--- src/rtl/fft_frame_sequencer_pkg.sv ---
// rtl/fft_frame_sequencer_pkg.sv - FSM encoding and helpers shared by the FFT frame sequencer
package fft_frame_sequencer_pkg;

    typedef enum logic [1:0] {
        ST_IDLE   = 2'd0,
        ST_LOAD   = 2'd1,
        ST_CALC   = 2'd2,
        ST_UNLOAD = 2'd3
    } seq_state_e;

    // IDLE and LOAD both take input samples; CALC and UNLOAD belong to the core.
    function automatic logic accepts_input(input seq_state_e st);
        return (st == ST_IDLE) || (st == ST_LOAD);
    endfunction

endpackage

--- src/rtl/fft_frame_sequencer_if.sv ---
// rtl/fft_frame_sequencer_if.sv - complex-sample valid/ready stream with end-of-frame marker
interface fft_frame_sequencer_if #(
    parameter int DW = 16
) ();
    logic          VALID;
    logic          READY;
    logic [DW-1:0] DATA_R;
    logic [DW-1:0] DATA_I;
    logic          LAST;

    modport master (output VALID, DATA_R, DATA_I, LAST, input READY);
    modport slave  (input VALID, DATA_R, DATA_I, LAST, output READY);
endinterface

--- src/rtl/fft_frame_sequencer_fifo.sv ---
// rtl/fft_frame_sequencer_fifo.sv - synchronous result FIFO; read port is a mux over registered storage
module fft_out_fifo #(
    parameter int W  = 33,
    parameter int AW = 4
) (
    input  logic         clk,
    input  logic         rst,
    input  logic         push,
    input  logic [W-1:0] wr_data,
    input  logic         pop,
    output logic [W-1:0] rd_data,
    output logic         full,
    output logic         empty
);
    localparam int DEPTH = 1 << AW;

    logic [W-1:0]  mem_q [DEPTH];
    logic [AW-1:0] wr_ptr_q, wr_ptr_d;
    logic [AW-1:0] rd_ptr_q, rd_ptr_d;
    logic [AW:0]   count_q, count_d;
    logic          do_push, do_pop;

    assign full    = count_q[AW];
    assign empty   = (count_q == '0);
    assign do_pop  = pop && !empty;
    // A full FIFO still takes a push when the head leaves in the same cycle.
    assign do_push = push && (!full || do_pop);
    assign rd_data = mem_q[rd_ptr_q];

    always_comb begin
        wr_ptr_d = wr_ptr_q;
        rd_ptr_d = rd_ptr_q;
        if (do_push) wr_ptr_d = wr_ptr_q + AW'(1);
        if (do_pop)  rd_ptr_d = rd_ptr_q + AW'(1);
        count_d = count_q + (AW+1)'(do_push) - (AW+1)'(do_pop);
    end

    always_ff @(posedge clk) begin
        if (rst) begin
            wr_ptr_q <= '0;
            rd_ptr_q <= '0;
            count_q  <= '0;
        end else begin
            wr_ptr_q <= wr_ptr_d;
            rd_ptr_q <= rd_ptr_d;
            count_q  <= count_d;
        end
        if (do_push) mem_q[wr_ptr_q] <= wr_data;
    end

endmodule

--- src/rtl/fft_frame_sequencer.sv ---
// rtl/fft_frame_sequencer.sv - loads N samples into the iterative FFT core and drains results with LAST
module fft_frame_sequencer
    import fft_frame_sequencer_pkg::*;
#(
    parameter int DWL     = 15,
    parameter int AWL     = 10,
    parameter int FIFO_AW = 4,
    parameter int CNT_W   = 16
) (
    input  logic                  CLK,
    input  logic                  RST,
    input  logic                  EN,
    input  logic                  CLR_ERR,
    fft_frame_sequencer_if.slave  s,
    output logic [DWL:0]          fft_DATA_R,
    output logic [DWL:0]          fft_DATA_I,
    output logic                  fft_WR,
    input  logic                  fft_FULL,
    input  logic                  fft_VALID,
    input  logic [DWL:0]          fft_Q_R,
    input  logic [DWL:0]          fft_Q_I,
    fft_frame_sequencer_if.master m,
    output logic                  BUSY,
    output logic [CNT_W-1:0]      FRAME_CNT,
    output logic                  ERR_LEN,
    output logic                  ERR_OVF
);
    localparam int DW = DWL + 1;
    localparam int FW = 2 * DW + 1;

    seq_state_e       state_q, state_d;
    logic [AWL-1:0]   in_cnt_q, in_cnt_d;
    logic [AWL-1:0]   out_cnt_q, out_cnt_d;
    logic [DWL:0]     data_r_q, data_r_d, data_i_q, data_i_d;
    logic             fft_wr_q, fft_wr_d;
    logic             busy_q, busy_d;
    logic             err_len_q, err_len_d;
    logic             err_ovf_q, err_ovf_d;
    logic [CNT_W-1:0] frame_cnt_q, frame_cnt_d;

    logic             s_ready, in_hs, core_take, len_err, ovf_err;
    logic             fifo_full, fifo_empty, fifo_pop, m_valid;
    logic [FW-1:0]    fifo_rd;

    assign s_ready   = EN && !RST && !fft_FULL && accepts_input(state_q);
    assign in_hs     = s.VALID && s_ready;
    assign core_take = EN && fft_VALID && !accepts_input(state_q);
    assign m_valid   = EN && !fifo_empty;
    assign fifo_pop  = m_valid && m.READY;

    always_comb begin
        state_d     = state_q;
        in_cnt_d    = in_cnt_q;
        out_cnt_d   = out_cnt_q;
        data_r_d    = data_r_q;
        data_i_d    = data_i_q;
        frame_cnt_d = frame_cnt_q;
        fft_wr_d    = in_hs;
        len_err     = 1'b0;
        // Core results outside CALC/UNLOAD have nowhere to go and are flagged as lost.
        ovf_err     = EN && fft_VALID && accepts_input(state_q);

        if (in_hs) begin
            data_r_d = s.DATA_R;
            data_i_d = s.DATA_I;
            in_cnt_d = in_cnt_q + AWL'(1);
            state_d  = (&in_cnt_q) ? ST_CALC : ST_LOAD;
            len_err  = (s.LAST != (&in_cnt_q));
        end

        // Dropped results still advance out_cnt so LAST stays on the frame's N-th sample.
        if (core_take) begin
            out_cnt_d = out_cnt_q + AWL'(1);
            state_d   = (&out_cnt_q) ? ST_IDLE : ST_UNLOAD;
            if (&out_cnt_q) frame_cnt_d = frame_cnt_q + CNT_W'(1);
            if (fifo_full && !fifo_pop) ovf_err = 1'b1;
        end

        busy_d    = (state_d != ST_IDLE);
        err_len_d = (err_len_q && !CLR_ERR) || len_err;
        err_ovf_d = (err_ovf_q && !CLR_ERR) || ovf_err;
    end

    always_ff @(posedge CLK) begin
        if (RST) begin
            state_q     <= ST_IDLE;
            in_cnt_q    <= '0;
            out_cnt_q   <= '0;
            data_r_q    <= '0;
            data_i_q    <= '0;
            fft_wr_q    <= 1'b0;
            busy_q      <= 1'b0;
            frame_cnt_q <= '0;
            err_len_q   <= 1'b0;
            err_ovf_q   <= 1'b0;
        end else begin
            state_q     <= state_d;
            in_cnt_q    <= in_cnt_d;
            out_cnt_q   <= out_cnt_d;
            data_r_q    <= data_r_d;
            data_i_q    <= data_i_d;
            fft_wr_q    <= fft_wr_d;
            busy_q      <= busy_d;
            frame_cnt_q <= frame_cnt_d;
            err_len_q   <= err_len_d;
            err_ovf_q   <= err_ovf_d;
        end
    end

    fft_out_fifo #(
        .W  (FW),
        .AW (FIFO_AW)
    ) u_out_fifo (
        .clk     (CLK),
        .rst     (RST),
        .push    (core_take),
        .wr_data ({fft_Q_R, fft_Q_I, &out_cnt_q}),
        .pop     (fifo_pop),
        .rd_data (fifo_rd),
        .full    (fifo_full),
        .empty   (fifo_empty)
    );

    assign s.READY    = s_ready;
    assign fft_DATA_R = data_r_q;
    assign fft_DATA_I = data_i_q;
    assign fft_WR     = fft_wr_q;
    assign m.VALID    = m_valid;
    assign m.DATA_R   = m_valid ? fifo_rd[FW-1 -: DW] : '0;
    assign m.DATA_I   = m_valid ? fifo_rd[DW:1] : '0;
    assign m.LAST     = m_valid && fifo_rd[0];
    assign BUSY       = busy_q;
    assign FRAME_CNT  = frame_cnt_q;
    assign ERR_LEN    = err_len_q;
    assign ERR_OVF    = err_ovf_q;

endmodule

--- src/flat_wrapper.sv ---
// flat-port wrapper written by rule: the top's interface ports become plain ports
module fft_frame_sequencer_flat import fft_frame_sequencer_pkg::*;
#(
    parameter int DWL     = 15,
    parameter int AWL     = 10,
    parameter int FIFO_AW = 4,
    parameter int CNT_W   = 16
)
  (CLK, RST, EN, CLR_ERR, fft_DATA_R, fft_DATA_I, fft_WR, fft_FULL, fft_VALID, fft_Q_R, fft_Q_I, BUSY, FRAME_CNT, ERR_LEN, ERR_OVF, s_VALID, s_DATA_R, s_DATA_I, s_LAST, s_READY, m_VALID, m_DATA_R, m_DATA_I, m_LAST, m_READY);
  fft_frame_sequencer_if #(.DW(16)) s_i ();
  fft_frame_sequencer_if #(.DW(16)) m_i ();
  input  logic CLK;
  input  logic RST;
  input  logic EN;
  input  logic CLR_ERR;
  output logic [DWL:0] fft_DATA_R;
  output logic [DWL:0] fft_DATA_I;
  output logic fft_WR;
  input  logic fft_FULL;
  input  logic fft_VALID;
  input  logic [DWL:0] fft_Q_R;
  input  logic [DWL:0] fft_Q_I;
  output logic BUSY;
  output logic [CNT_W-1:0] FRAME_CNT;
  output logic ERR_LEN;
  output logic ERR_OVF;
  input wire logic [$bits(s_i.VALID)-1:0] s_VALID;
  input wire logic [$bits(s_i.DATA_R)-1:0] s_DATA_R;
  input wire logic [$bits(s_i.DATA_I)-1:0] s_DATA_I;
  input wire logic [$bits(s_i.LAST)-1:0] s_LAST;
  output wire logic [$bits(s_i.READY)-1:0] s_READY;
  output wire logic [$bits(m_i.VALID)-1:0] m_VALID;
  output wire logic [$bits(m_i.DATA_R)-1:0] m_DATA_R;
  output wire logic [$bits(m_i.DATA_I)-1:0] m_DATA_I;
  output wire logic [$bits(m_i.LAST)-1:0] m_LAST;
  input wire logic [$bits(m_i.READY)-1:0] m_READY;
  assign s_i.VALID = s_VALID;
  assign s_i.DATA_R = s_DATA_R;
  assign s_i.DATA_I = s_DATA_I;
  assign s_i.LAST = s_LAST;
  assign s_READY = s_i.READY;
  assign m_VALID = m_i.VALID;
  assign m_DATA_R = m_i.DATA_R;
  assign m_DATA_I = m_i.DATA_I;
  assign m_LAST = m_i.LAST;
  assign m_i.READY = m_READY;
  fft_frame_sequencer #(.DWL(DWL), .AWL(AWL), .FIFO_AW(FIFO_AW), .CNT_W(CNT_W)) u_core (.CLK(CLK), .RST(RST), .EN(EN), .CLR_ERR(CLR_ERR), .s(s_i), .fft_DATA_R(fft_DATA_R), .fft_DATA_I(fft_DATA_I), .fft_WR(fft_WR), .fft_FULL(fft_FULL), .fft_VALID(fft_VALID), .fft_Q_R(fft_Q_R), .fft_Q_I(fft_Q_I), .m(m_i), .BUSY(BUSY), .FRAME_CNT(FRAME_CNT), .ERR_LEN(ERR_LEN), .ERR_OVF(ERR_OVF));
endmodule
--- config.mk ---
export PLATFORM = ihp-sg13g2
export DESIGN_NAME = fft_frame_sequencer_flat
export DESIGN_NICKNAME = d
export VERILOG_FILES = /design/src/rtl/fft_frame_sequencer_pkg.sv /design/src/rtl/fft_frame_sequencer_if.sv /design/src/rtl/fft_frame_sequencer_fifo.sv /design/src/rtl/fft_frame_sequencer.sv /design/src/flat_wrapper.sv
export SDC_FILE = /design/constraint.sdc
export NUM_CORES = 1
export LEC_CHECK = 0
export BUFFER_PORTS_ARGS = -buffer_cell sg13g2_buf_4
export CAP_MARGIN = 30
export CELL_PAD_IN_SITES_DETAIL_PLACEMENT = 0
export CELL_PAD_IN_SITES_GLOBAL_PLACEMENT = 1
export CORE_MARGIN = 30
export CORE_UTILIZATION = 50
export CTS_CLUSTER_SIZE = 4
export DETAILED_ROUTE_END_ITERATION = 10
export PLACE_DENSITY = 0.76
export SLEW_MARGIN = 40
export SYNTH_ARGS = -nofsm -noshare
export SYNTH_HDL_FRONTEND = slang
export SYNTH_HIERARCHICAL = 1
export SYNTH_SLANG_ARGS = --single-unit
--- constraint.sdc ---
create_clock -name CLK -period 4.05 [get_ports CLK]
set_input_delay 1.215 -clock CLK [delete_from_list [all_inputs] [get_ports CLK]]
set_output_delay 1.215 -clock CLK [all_outputs]
set_load 0.05 [all_outputs]
After elaboration in Yosys (flattened, before gate mapping)
Memory sizes are Yosys's and may differ from the RTL's. A register that Yosys moved wholly into a read port is not among the register bits.
Index checks and enable logic that the tools add are counted.
W data, S select, Z words.

storage, ports and cells
  output and inout port bits = 87
  register bits = 87
  bits in writable memories = 528
  logic and storage cells = 68
  input bits = 73
  memories kept = 1

memories
  name                     words  bits a word  rd ports  clocked after Yosys merged registers in  wr ports  line                            source
  u_core.u_out_fifo.mem_q  16     33           1         1                                        1         fft_frame_sequencer_fifo.sv:17  logic [W-1:0] mem_q [DEPTH];

operators by class
  equal/unequal tests = 2
  reductions and logical operators = 32
  add/subtract/negate cells = 7
  multiplexer cells = 13

operator list
  kind                     number
  $mux W16                 2
  $add A10 B1 Y10 const B  2
  $reduce_and A10 Y1       2
  $add A16 B1 Y16 const B  1
  $logic_and A1 B1 Y1      15
  $reduce_and A11 Y1       1
  $add A4 B1 Y4 const B    2
  $mux W2                  4
  $mux W4                  2
  $logic_not A1 Y1         7
  $add A5 B1 Y5            1
  $logic_not A5 Y1         1
  $mux W1                  5
  $sub A5 B1 Y5            1
  $logic_or A1 B1 Y1       4
  $eq A2 B1 Y1 const B     1
  $logic_not A2 Y1         1
  $reduce_bool A2 Y1       1
  $ne A1 B1 Y1             1

Depth between registers and ports, before layout
Gate-level depths: netlist (run 1).

  depth in word-level cells = 9
  gate-level depth with buffers = 14
  gate-level depth less buffers = 8

Hierarchy
Netlist (run 1), hierarchy kept.

modules (own cells, without submodules)
  module               area an instance (µm²)  cells an instance  times used  seq. area each (µm²)
  fft_out_fifo         45958.1                 1599               1           26698.9
  fft_frame_sequencer  6820.3                  418                1           3625.2

Worst setup path after synthesis (run 1)
No wires, ideal clock.

  path type = input -> output
  start point = input port EN
  end point = output port m_DATA_I[10]
  data arrival time = 1.983 ns
  data required time = 2.835 ns
  slack = 0.852 ns
  cell stages on the path = 4
  path buffers = 2
  path through = nor2b_1 buf_1 buf_1 and2_1

on the way
  cells in the longest elaborated chain, start to end = 2

RTL lines
  item                 line                        source
  start: declaration   flat_wrapper.sv:14          input logic EN;
  $logic_and A1 B1 Y1  fft_frame_sequencer.sv:48   assign m_valid = EN && !fifo_empty;
  named net m_VALID    flat_wrapper.sv:32          output wire logic [$bits(m_i.VALID)-1:0] m_VALID;
  $mux W16             fft_frame_sequencer.sv:130  assign m.DATA_I = m_valid ? fifo_rd[DW:1] : '0;
  end: declaration     flat_wrapper.sv:34          output wire logic [$bits(m_i.DATA_I)-1:0] m_DATA_I;

The timed path passes the listed nets, and every way through them passes these cells.

Worst setup path after layout (run 1)
  start point = input port EN
  end point = output port m_DATA_I[15]

on the way
  cells in the longest elaborated chain, start to end = 2

RTL lines
  item                 line
  $logic_and A1 B1 Y1  fft_frame_sequencer.sv:48
  $mux W16             fft_frame_sequencer.sv:130

Every way passes these cells.

==> impl_results.md, run 1 <==
- Setup WS post-layout: approximately 600 ps
- Cell Rows: 85
- Dpl cells: about 2800
- Largest net degree at the start of global routing: 17
- Final ANT Viol Nets: 0
- Switching Fraction: 0.1469
- Routed Metal2 length: between 50000 and 60000 um
- Total CTS buffers: a little over 200
- Psw: approximately 2.7 mW
- Required time worst endpoint: about 2800 ps
- Tcrit/Tclk final: 0.8528
- Vias per inst: about 5.8
- WP data arrival: between 2000 and 2500 ps
- Max_slew headroom: 0.7075
- Power Dens Cells: around 270 nW/um^2
- Post-synthesis sequential area ratio: 0.5746
- Hold Path Class: reg2reg
- Mapped Area: about 53000 um^2
- Crit Path Class: in2out
- GRT Total Usage: 0.08596
- Initial antenna violation count: 0
- Drt drc: 0
- Buffers added on ports: approximately 160
- Clk slew on worst S/H paths: about 20 ps
- # Taps: 0
- Reg power frac: 0.447
- P_leak: 2840 nW
- Non-Filler Instances: 3037
- Clk_skew: 9.137 ps
- I/O pin count: 160
- Failing checks: fanout limit
- Fmax: around 290 MHz
- Yosys reg bits: 619
- Type of origin of the critical path: input pin
- DR pass1 iterations: 4
- Congestion Overflow GR: 0
- Post-synth cell types: 37
- Root Buffer: buf_16
- HPWL Detailed: slightly above 70000 um
- CTS sink cnt: between 600 and 700
- Max-cap violations: 0
- H-tree depth: 5
- Final TNS setup: 0 ps
- Synth-to-layout area growth: 29.00%
- RSZ-0062 raised after global routing: false
- Total Nets Final: 3106
- # hold bufs at CTS: 0
- Final setup viols: 0
- Worst setup EP type: output pin
- Total wire length: 97510 um
- Metal4 Wirelength: 659 um
- First-pass GRT wire length: between 100000 and 150000 um
- Internal Power: between 15 and 20 mW
- Final hold viol count: 0
- Layout cell share with drive strength beyond 1: 0.1383
- Slew Limit Fails: 0
- VDD IR-drop max: 9.242 mV
- Die width: about 380 um
- Cell count after synthesis: between 2000 and 2500
- Max Buffers Root-to-Sink: 4
- Combinational share of power: 0.011
- Vias in the first global route: just under 20000
- Status: complete, but fails checks
- Max-fanout violation count: 1
- Post-synth top flop: dfrbpq_1
- Clk network pwr share: 0.541
- Final min period: ~3500 ps
- Yosys warns: 5
- Post_cts resized: 0
- Avg Inst Size Synth: around 26 um^2
- WL/cell: approximately 32 um
- Total die area: between 100000 and 150000 um^2
- DR iter-0 viols: ~670
- Clock Latency Late Sink: approximately 400 ps
- Core ar.: roughly 100000 um^2
- Post-CTS Setup Bufs: 0
- RD Place Congestion: roughly 0.51
- DR WL Metal3: roughly 44000 um
- Ant diodes: 0
- Initial Util: 0.5063
- Pre-CTS setup slack: between 500 and 600 ps
- Worst-path fanout max: 8
- CTS tree: built
- Routed vias: 17480
- Worst Max-Slew Pin Slew: around 730 ps
- Die Y: between 300 and 400 um
==> metrics by stage <==
step	hold slack (ps)	utilization	total power, mW	instance area, um^2
CTS	294.3	0.6531	18.63	68090
finish	291.3	0.6531	18.57	68090
floorplan	290.8	-	8.489	57260
global placement	276.6	0.5621	8.564	58600
detailed placement	288.8	0.5621	8.567	58600
global route	308.4	0.6531	18.95	68090
==> path summary, 6_finish.rpt <==
path / cells after the start / startpoint / to / slack [ps]
worst min-delay path: 2 / u_core/ERR_LEN$_SDFF_PP0_ / u_core/ERR_LEN$_SDFF_PP0_ / 290
worst max register to register: 10 / u_core/u_out_fifo/count_q[0]$_SDFF_PP0_ / u_core/u_out_fifo/mem_q[6][10]$_DFFE_PP_ / 1500
worst max-delay path: 6 / EN / m_DATA_I[15] / 600
worst min register to register: 2 / u_core/ERR_LEN$_SDFF_PP0_ / u_core/ERR_LEN$_SDFF_PP0_ / 290
==> cell type report <==
cell class                 instances  area, um^2
clock buffer                     209        9480
timing repair buffer             414        4300
clock inverter                     1       5.443
sequential                       619       30320
fill                            4551       36170
multi-input combinational       1154       19370
tie                              619        4492
inverter                          21       116.1
==> synth_stat cells, types with 3 or more instances <==
master	n	area share
buf_16	10	0.0086
xor2_1	5	0.0014
nand2b_1	9	0.0015
mux2_1	545	0.19
buf_2	34	0.0058
o21ai_1	14	0.0024
or3_1	4	0.00096
inv_1	20	0.0021
nor4_1	8	0.0017
buf_8	50	0.022
and3_1	3	0.00072
dfrbpq_1	619	0.57
nand4_1	10	0.0021
a21oi_1	48	0.0083
a22oi_1	66	0.014
nand3_1	12	0.0021
nor3_1	15	0.0026
or2_1	3	0.00052
nor2b_1	24	0.0041
xnor2_1	16	0.0044
buf_4	13	0.0036
nor3_2	8	0.0025
buf_1	114	0.016
and2_1	41	0.0070
nand2_1	113	0.016
nor2_1	61	0.0084
nand3b_1	6	0.0014
mux4_1	132	0.095
==> sequential cells by signal (all words and copies together), names as in the netlist, named ones only <==
signal / count
u_core/BUSY: 1
u_core/ERR_LEN: 1
u_core/ERR_OVF: 1
u_core/FRAME_CNT: 16
u_core/fft_DATA_I: 16
u_core/fft_DATA_R: 16
u_core/fft_WR: 1
u_core/in_cnt_q: 10
u_core/out_cnt_q: 10
u_core/state_q: 2
u_core/u_out_fifo/count_q: 5
u_core/u_out_fifo/mem_q: 528
u_core/u_out_fifo/rd_ptr_q: 4
u_core/u_out_fifo/wr_ptr_q: 4
==> worst max-delay path: stages <==
cell	delay [ps]
buf_4	80
nor2b_1	140
buf_1	310
buf_1	230
and2_1	130
buf_4	120
==> power groups by stage <==
stage / logic [mW] / clock network (mW) / registers (mW)
after detailed placement: 0.203 / 0 / 8.36
after global placement: 0.200 / 0 / 8.36
final: 0.212 / 10.0 / 8.31
after global routing: 0.241 / 10.4 / 8.31
after floorplan: 0.114 / 0 / 8.38
after CTS: 0.204 / 10.1 / 8.31
==> cell families after synthesis <==
kind of cell	Yosys count	synth area share
AO/OA/AOI/OAI	131	0.02501
AND/OR/NAND/NOR	325	0.05349
buffers and inverters	242	0.05824
multiplexers	677	0.2827
flip-flops	619	0.5746
other	2	0.0002750
XOR/XNOR	21	0.005775
==> metal layers <==
metal   share of wire  vias to the layer above  track usage
Metal1              -                     9338            -
Metal2           0.54                     8012       0.2084
Metal5        0.00091                        -            0
Metal3           0.45                      129       0.1416
Metal4         0.0068                        2    0.0001701
==> cells in the final DEF, fill, tap and decap left out, types with 31 or more instances in the layout <==
cell        n
a21oi_1    48
tiehi     619
buf_16    209
mux4_1    132
a22oi_1    66
buf_2      31
dfrbpq_1  619
nand2_1   113
buf_4     164
buf_1     216
mux2_1    545
nor2_1     61
and2_1     41
Note: power is estimated with default switching activity, not from simulation.
==> run 2, diff against run 1 <==
--- a/config.mk
+++ b/config.mk
@@ -9,10 +9,12 @@
 export CAP_MARGIN = 30
 export CELL_PAD_IN_SITES_DETAIL_PLACEMENT = 0
 export CELL_PAD_IN_SITES_GLOBAL_PLACEMENT = 1
+export CORE_ASPECT_RATIO = 1.25
 export CORE_MARGIN = 30
 export CORE_UTILIZATION = 50
 export CTS_CLUSTER_SIZE = 4
 export DETAILED_ROUTE_END_ITERATION = 10
+export GPL_TIMING_DRIVEN = 0
 export PLACE_DENSITY = 0.76
 export SLEW_MARGIN = 40
 export SYNTH_ARGS = -nofsm -noshare
==> impl_results.md, run 2 (same netlist as run 1, synthesis figures left out) <==
- Status: complete, but fails checks
- Failing checks: fanout limit
- Total wire length: 117000 um
- Root Buffer: buf_16
- Congestion Overflow GR: 0
- Max_slew headroom: 0.7179
- Final hold viol count: 0
- CTS sink cnt: between 600 and 700
- Worst path max stage delay: roughly 300 ps
- GRT Total Usage: 0.1025
- Buffers added on ports: roughly 130
- Crit Path Class: in2out
- Max Buffers Root-to-Sink: 4
- Routed vias: approximately 18000
- Post-CTS Setup Bufs: 0
- Pre-CTS setup slack: -69.18 ps
- DR iter-0 viols: between 800 and 900
- R2r worst-path depth: 16
- Die width: roughly 350 um
- Fmax: between 200 and 300 MHz
- DR pass1 iterations: 4
- Dpl cells: approximately 2900
- Die Y: around 420 um
- Power Dens Cells: approximately 270 nW/um^2
- Clk_skew: ~8 ps
- Crit-path cells: buf_4, nor2b_1, buf_2, buf_1, buf_2, and2_1, buf_4
- Initial antenna violation count: 2
- CP Launch Point: EN
- # Taps: 0
- Worst reg2reg setup slack: around 1400 ps
- Tcrit/Tclk final: 0.9280
- VDD IR-drop max: about 5 mV
- I/O pin count: between 150 and 200
- Placed cell areas: approximately 60000 um^2
- # hold bufs at CTS: 0
- Final min period: 3759 ps
- Hold Path Class: reg2reg
- Setup WS post-layout: about 290 ps
- Total die area: roughly 150000 um^2
- Required time worst endpoint: approximately 2800 ps
- Total CTS buffers: slightly above 200
- Final ANT Viol Nets: 0
- Post-route design area: approximately 70000 um^2
- Reg-to-reg endpoint: u_core/u_out_fifo/mem_q[15][2]$_DFFE_PP_
- Clock Latency Late Sink: 390 ps
- Core ar.: 105200 um^2
- HPWL Detailed: roughly 87000 um
- Initial Util: 0.5017
- Worst Max-Slew Pin Slew: between 700 and 800 ps
- Commonest non-fill, non-tap cells in the layout: 619 x dfrbpq_1, 619 x tiehi, 545 x mux2_1
- Max reg flops: about 530
- FF-to-FF Start: u_core/u_out_fifo/count_q[2]$_SDFF_PP0_
- RSZ-0062 raised after global routing: false
- Vias per inst: 5.937
- WP data arrival: about 2500 ps
- Layout cell share with drive strength beyond 1: 0.1467
- Ant diodes: 0
- Drt drc: 0
- CTS tree: built
- Final setup viols: 0
- Clk slew on worst S/H paths: around 20 ps
- Slowest CP cell: buf_1
- Max-cap violations: 0
- Total Nets Final: 3185
- Vias in the first global route: approximately 20000
- Type of origin of the critical path: input pin
- Setup crit end: m_DATA_I[5]
- H-tree depth: 5
- P_leak: roughly 2800 nW
- RD Place Congestion: around 0.50
- Max-fanout violation count: 1
- Final core area utilization: 0.6619
- Cell Rows: between 90 and 100
- Largest register by flop count: u_core/u_out_fifo/mem_q
- Synth-to-layout area growth: 31.94%
- WL/cell: about 38 um
- Worst-path fanout max: 8
- Non-Filler Instances: approximately 3100
- Worst setup EP type: output pin
- Largest net degree at the start of global routing: 17
- First-pass GRT wire length: ~170000 um
- Slew Limit Fails: 0
run 2: cell types whose count changed in the layout (fill, tap and decap cells not counted), sizes merged:
cell  before  now
buf      623  702
run 2: worst min path at each step:
stage	start	end	slack, ps	cells past startpoint
finish	u_core/ERR_LEN$_SDFF_PP0_	u_core/ERR_LEN$_SDFF_PP0_	290	2
global route	u_core/ERR_LEN$_SDFF_PP0_	u_core/ERR_LEN$_SDFF_PP0_	310	2
CTS	u_core/ERR_LEN$_SDFF_PP0_	u_core/ERR_LEN$_SDFF_PP0_	290	2
detailed placement	u_core/ERR_LEN$_SDFF_PP0_	u_core/ERR_LEN$_SDFF_PP0_	290	2
global placement	u_core/ERR_LEN$_SDFF_PP0_	u_core/ERR_LEN$_SDFF_PP0_	280	2
floorplan	u_core/in_cnt_q[7]$_SDFFE_PP0P_	u_core/in_cnt_q[7]$_SDFFE_PP0P_	290	2
run 2: final cells by class:
type | instances | area, um^2
plain buffers | 221 | 2959
clock buffers | 209 | 9480
clock inverters | 1 | 5.443
fillers | 4610 | 35570
inverters | 21 | 116.1
multi-input cells | 1154 | 19370
flip-flops and latches | 619 | 30320
tie cells | 619 | 4492
repair buffers | 272 | 2890
run 2: through the flow:
| step | hold WS, ps | setup TNS (ps) | power (mW) |
|---|---|---|---|
| 2_1_floorplan | 290.8 | 0 | 8.489 |
| 3_3_place_gp | 280.1 | 0 | 8.548 |
| 3_5_place_dp | 286.8 | -108.6 | 8.565 |
| 4_1_cts | 290.3 | 0 | 18.62 |
| 5_1_grt | 310.1 | 0 | 18.93 |
| 6_report | 287.2 | 0 | 18.59 |
run 2: report_power, final:
part | total [mW] | internal (mW) | switching, mW
registers | 8.31 | 8.31 | 0.00305
clock network | 10.1 | 7.47 | 2.60
logic | 0.211 | 0.0487 | 0.162
total | 18.6 | 15.8 | 2.76
run 2: worst max-delay path: cells and delay by family:
family        cells  cell delay (ps)
simple gates      2              290
buf+inv           5             1030
run 2: per-layer routing:
layer,up-vias,global-route usage,routed length [um]
Metal5,-,0,5
Metal3,258,0.1551,49050
Metal4,2,0.001281,2146
Metal1,9514,-,-
Metal2,8725,0.2646,65840
run 2: repair_timing:
action | in CTS | in global routing
cloned | 0 | 0
setup endpoints to repair | 5 | 1
gates resized for setup | 1 | 1
endpoints found under the hold margin | 0 | 0
==> run 3, diff against run 2 <==
--- a/config.mk
+++ b/config.mk
@@ -11,11 +11,11 @@
 export CELL_PAD_IN_SITES_GLOBAL_PLACEMENT = 1
 export CORE_ASPECT_RATIO = 1.25
 export CORE_MARGIN = 30
-export CORE_UTILIZATION = 50
+export CORE_UTILIZATION = 46
 export CTS_CLUSTER_SIZE = 4
 export DETAILED_ROUTE_END_ITERATION = 10
 export GPL_TIMING_DRIVEN = 0
-export PLACE_DENSITY = 0.76
+export PLACE_DENSITY = 0.7
 export SLEW_MARGIN = 40
 export SYNTH_ARGS = -nofsm -noshare
 export SYNTH_HDL_FRONTEND = slang
==> impl_results.md, run 3 (same netlist as run 1, synthesis figures left out) <==
- GR Util Metal3: 0.1524
- HPWL Detailed: between 80000 and 90000 um
- Final ANT Viol Nets: 0
- Slew Limit Fails: 0
- Clk slew on worst S/H paths: 20 ps
- DR WL Metal3: between 50000 and 60000 um
- Buffers added on ports: about 130
- Crit Path Class: in2out
- Max-cap violations: 0
- Total die area: about 160000 um^2
- Metal4 Usage GRT: 0.003006
- Setup WS post-layout: 373.0 ps
- CP Launch Point: EN
- RSZ-0062 raised after global routing: false
- FF-to-FF Start: u_core/u_out_fifo/count_q[2]$_SDFF_PP0_
- Clk_skew: between 15 and 20 ps
- Tcrit/Tclk final: 0.9079
- Layout cell share with drive strength beyond 1: 0.1467
- Total Nets Final: approximately 3200
- Vias in the first global route: ~20000
- Max Buffers Root-to-Sink: 4
- Pre-CTS setup slack: -150.2 ps
- Sequential Area: around 30000 um^2
- Final min period: approximately 3700 ps
- Commonest non-fill, non-tap cells in the layout: 619 x dfrbpq_1, 619 x tiehi, 545 x mux2_1
- H-tree depth: 5
- GRT Max-Usage Layer: Metal2
- First-pass GRT wire length: 170900 um
- Power Dens Cells: between 200 and 300 nW/um^2
- RD Place Congestion: 0.5067
- # Taps: 0
- Largest register by flop count: u_core/u_out_fifo/mem_q
- DR iter-0 viols: 801
- Total wire length: approximately 120000 um
- Fmax: 272.0 MHz
- Max_slew headroom: 0.7322
- Initial antenna violation count: 0
- Failing checks: fanout limit
- Initial Util: 0.4617
- Worst reg2reg setup slack: ~1400 ps
- Hold Path Class: reg2reg
- Required time worst endpoint: 2830 ps
- Switching Fraction: 0.1492
- Internal Power: about 16 mW
- Reg power frac: 0.446
- Die Y: 438.7 um
- Clock Latency Late Sink: slightly above 400 ps
- CTS tree: built
- Die width: approximately 360 um
- Fill count: approximately 5400
- Final setup viols: 0
- GRT Total Usage: 0.09746
- Routed vias: around 18000
- Worst setup EP type: output pin
- Psw: around 2.8 mW
- Routed Metal2 length: about 66000 um
- Clk network pwr share: 0.542
- Total CTS buffers: ~200
- Metal4 Wirelength: 2325 um
- Combinational share of power: 0.011
- Worst-path fanout max: 17
- GRT Metal2 Usage: 0.2441
- Status: complete, but fails checks
- CTS sink cnt: approximately 620
- Cell Rows: 100
- VDD IR-drop max: between 5 and 6 mV
- P_leak: about 3400 nW
- WP data arrival: around 2500 ps
- WL/cell: roughly 38 um
- Drt drc: 0
- Reg-to-reg endpoint: u_core/u_out_fifo/mem_q[11][5]$_DFFE_PP_
- Largest net degree at the start of global routing: 17
- Area of the multi-input gates: between 15000 and 20000 um^2
- Congestion Overflow GR: 0
- Root Buffer: buf_16
- DR pass1 iterations: 4
- Max-fanout violation count: 2
- Final hold viol count: 0
- I/O pin count: 160
- # hold bufs at CTS: 0
- Post-CTS Setup Bufs: 0
- R2r worst-path depth: 16
- Core ar.: between 100000 and 150000 um^2
- Vias per inst: 5.871
- Max reg flops: 528
- Origin of the worst min-delay path: u_core/ERR_LEN$_SDFF_PP0_
- Setup crit end: m_DATA_I[4]
- Hold_ws: ~280 ps
- Synth-to-layout area growth: 32.03%
- Worst Max-Slew Pin Slew: about 670 ps
- Type of origin of the critical path: input pin
[run 3: repair_timing]
action	CTS	global route
gates resized for setup	1	1
cloned	0	0
setup endpoints to repair	8	7
[run 3: worst max-delay path: stages]
cell	delay (ps)
buf_4	80
nor2b_1	90
buf_2	220
buf_1	230
buf_2	280
and2_1	190
buf_4	150
[run 3: metal layers]
metal   vias up  share of wire
Metal5        -       0.000092
Metal2     8591           0.55
Metal4        3          0.019
Metal3      231           0.43
Metal1     9521              -
[run 3: final cells by class]
class                      count  area share
multi-input combinational   1154      0.2779
antenna                        9   0.0007030
sequential                   619      0.4352
clock inverter                 1  0.00007811
inverter                      21    0.001666
tie                          619     0.06447
timing repair buffer         272     0.04148
buffer                       221     0.04247
clock buffer                 209      0.1360
[run 3: power by group through the flow]
| stage | logic [mW] | registers, mW | clock network [mW] |
|---|---|---|---|
| finish | 0.212 | 8.31 | 10.1 |
| global route | 0.240 | 8.31 | 10.4 |
| CTS | 0.203 | 8.31 | 10.1 |
| detailed placement | 0.203 | 8.36 | 0 |
| global placement | 0.186 | 8.36 | 0 |
| floorplan | 0.114 | 8.38 | 0 |
[run 3: worst min-delay path by stage]
stage                                      endpoint  slack [ps]  cells after the start
floorplan           u_core/in_cnt_q[7]$_SDFFE_PP0P_         290                      2
global placement          u_core/ERR_LEN$_SDFF_PP0_         280                      2
detailed placement        u_core/ERR_LEN$_SDFF_PP0_         280                      2
CTS                       u_core/ERR_LEN$_SDFF_PP0_         280                      2
global route              u_core/ERR_LEN$_SDFF_PP0_         300                      2
finish                    u_core/ERR_LEN$_SDFF_PP0_         280                      2
[run 3: per-stage QoR]
stage	TNS [ps]	util	std cells	total power, mW	cell area, um^2
after floorplan	0	-	2634	8.489	57260
after global placement	0	0.5169	2760	8.550	59090
after detailed placement	-877.5	0.5262	2906	8.567	60150
after CTS	0	0.6092	3116	18.66	69630
after global routing	0	0.6092	3116	18.98	69640
final	0	0.6096	3125	18.61	69690
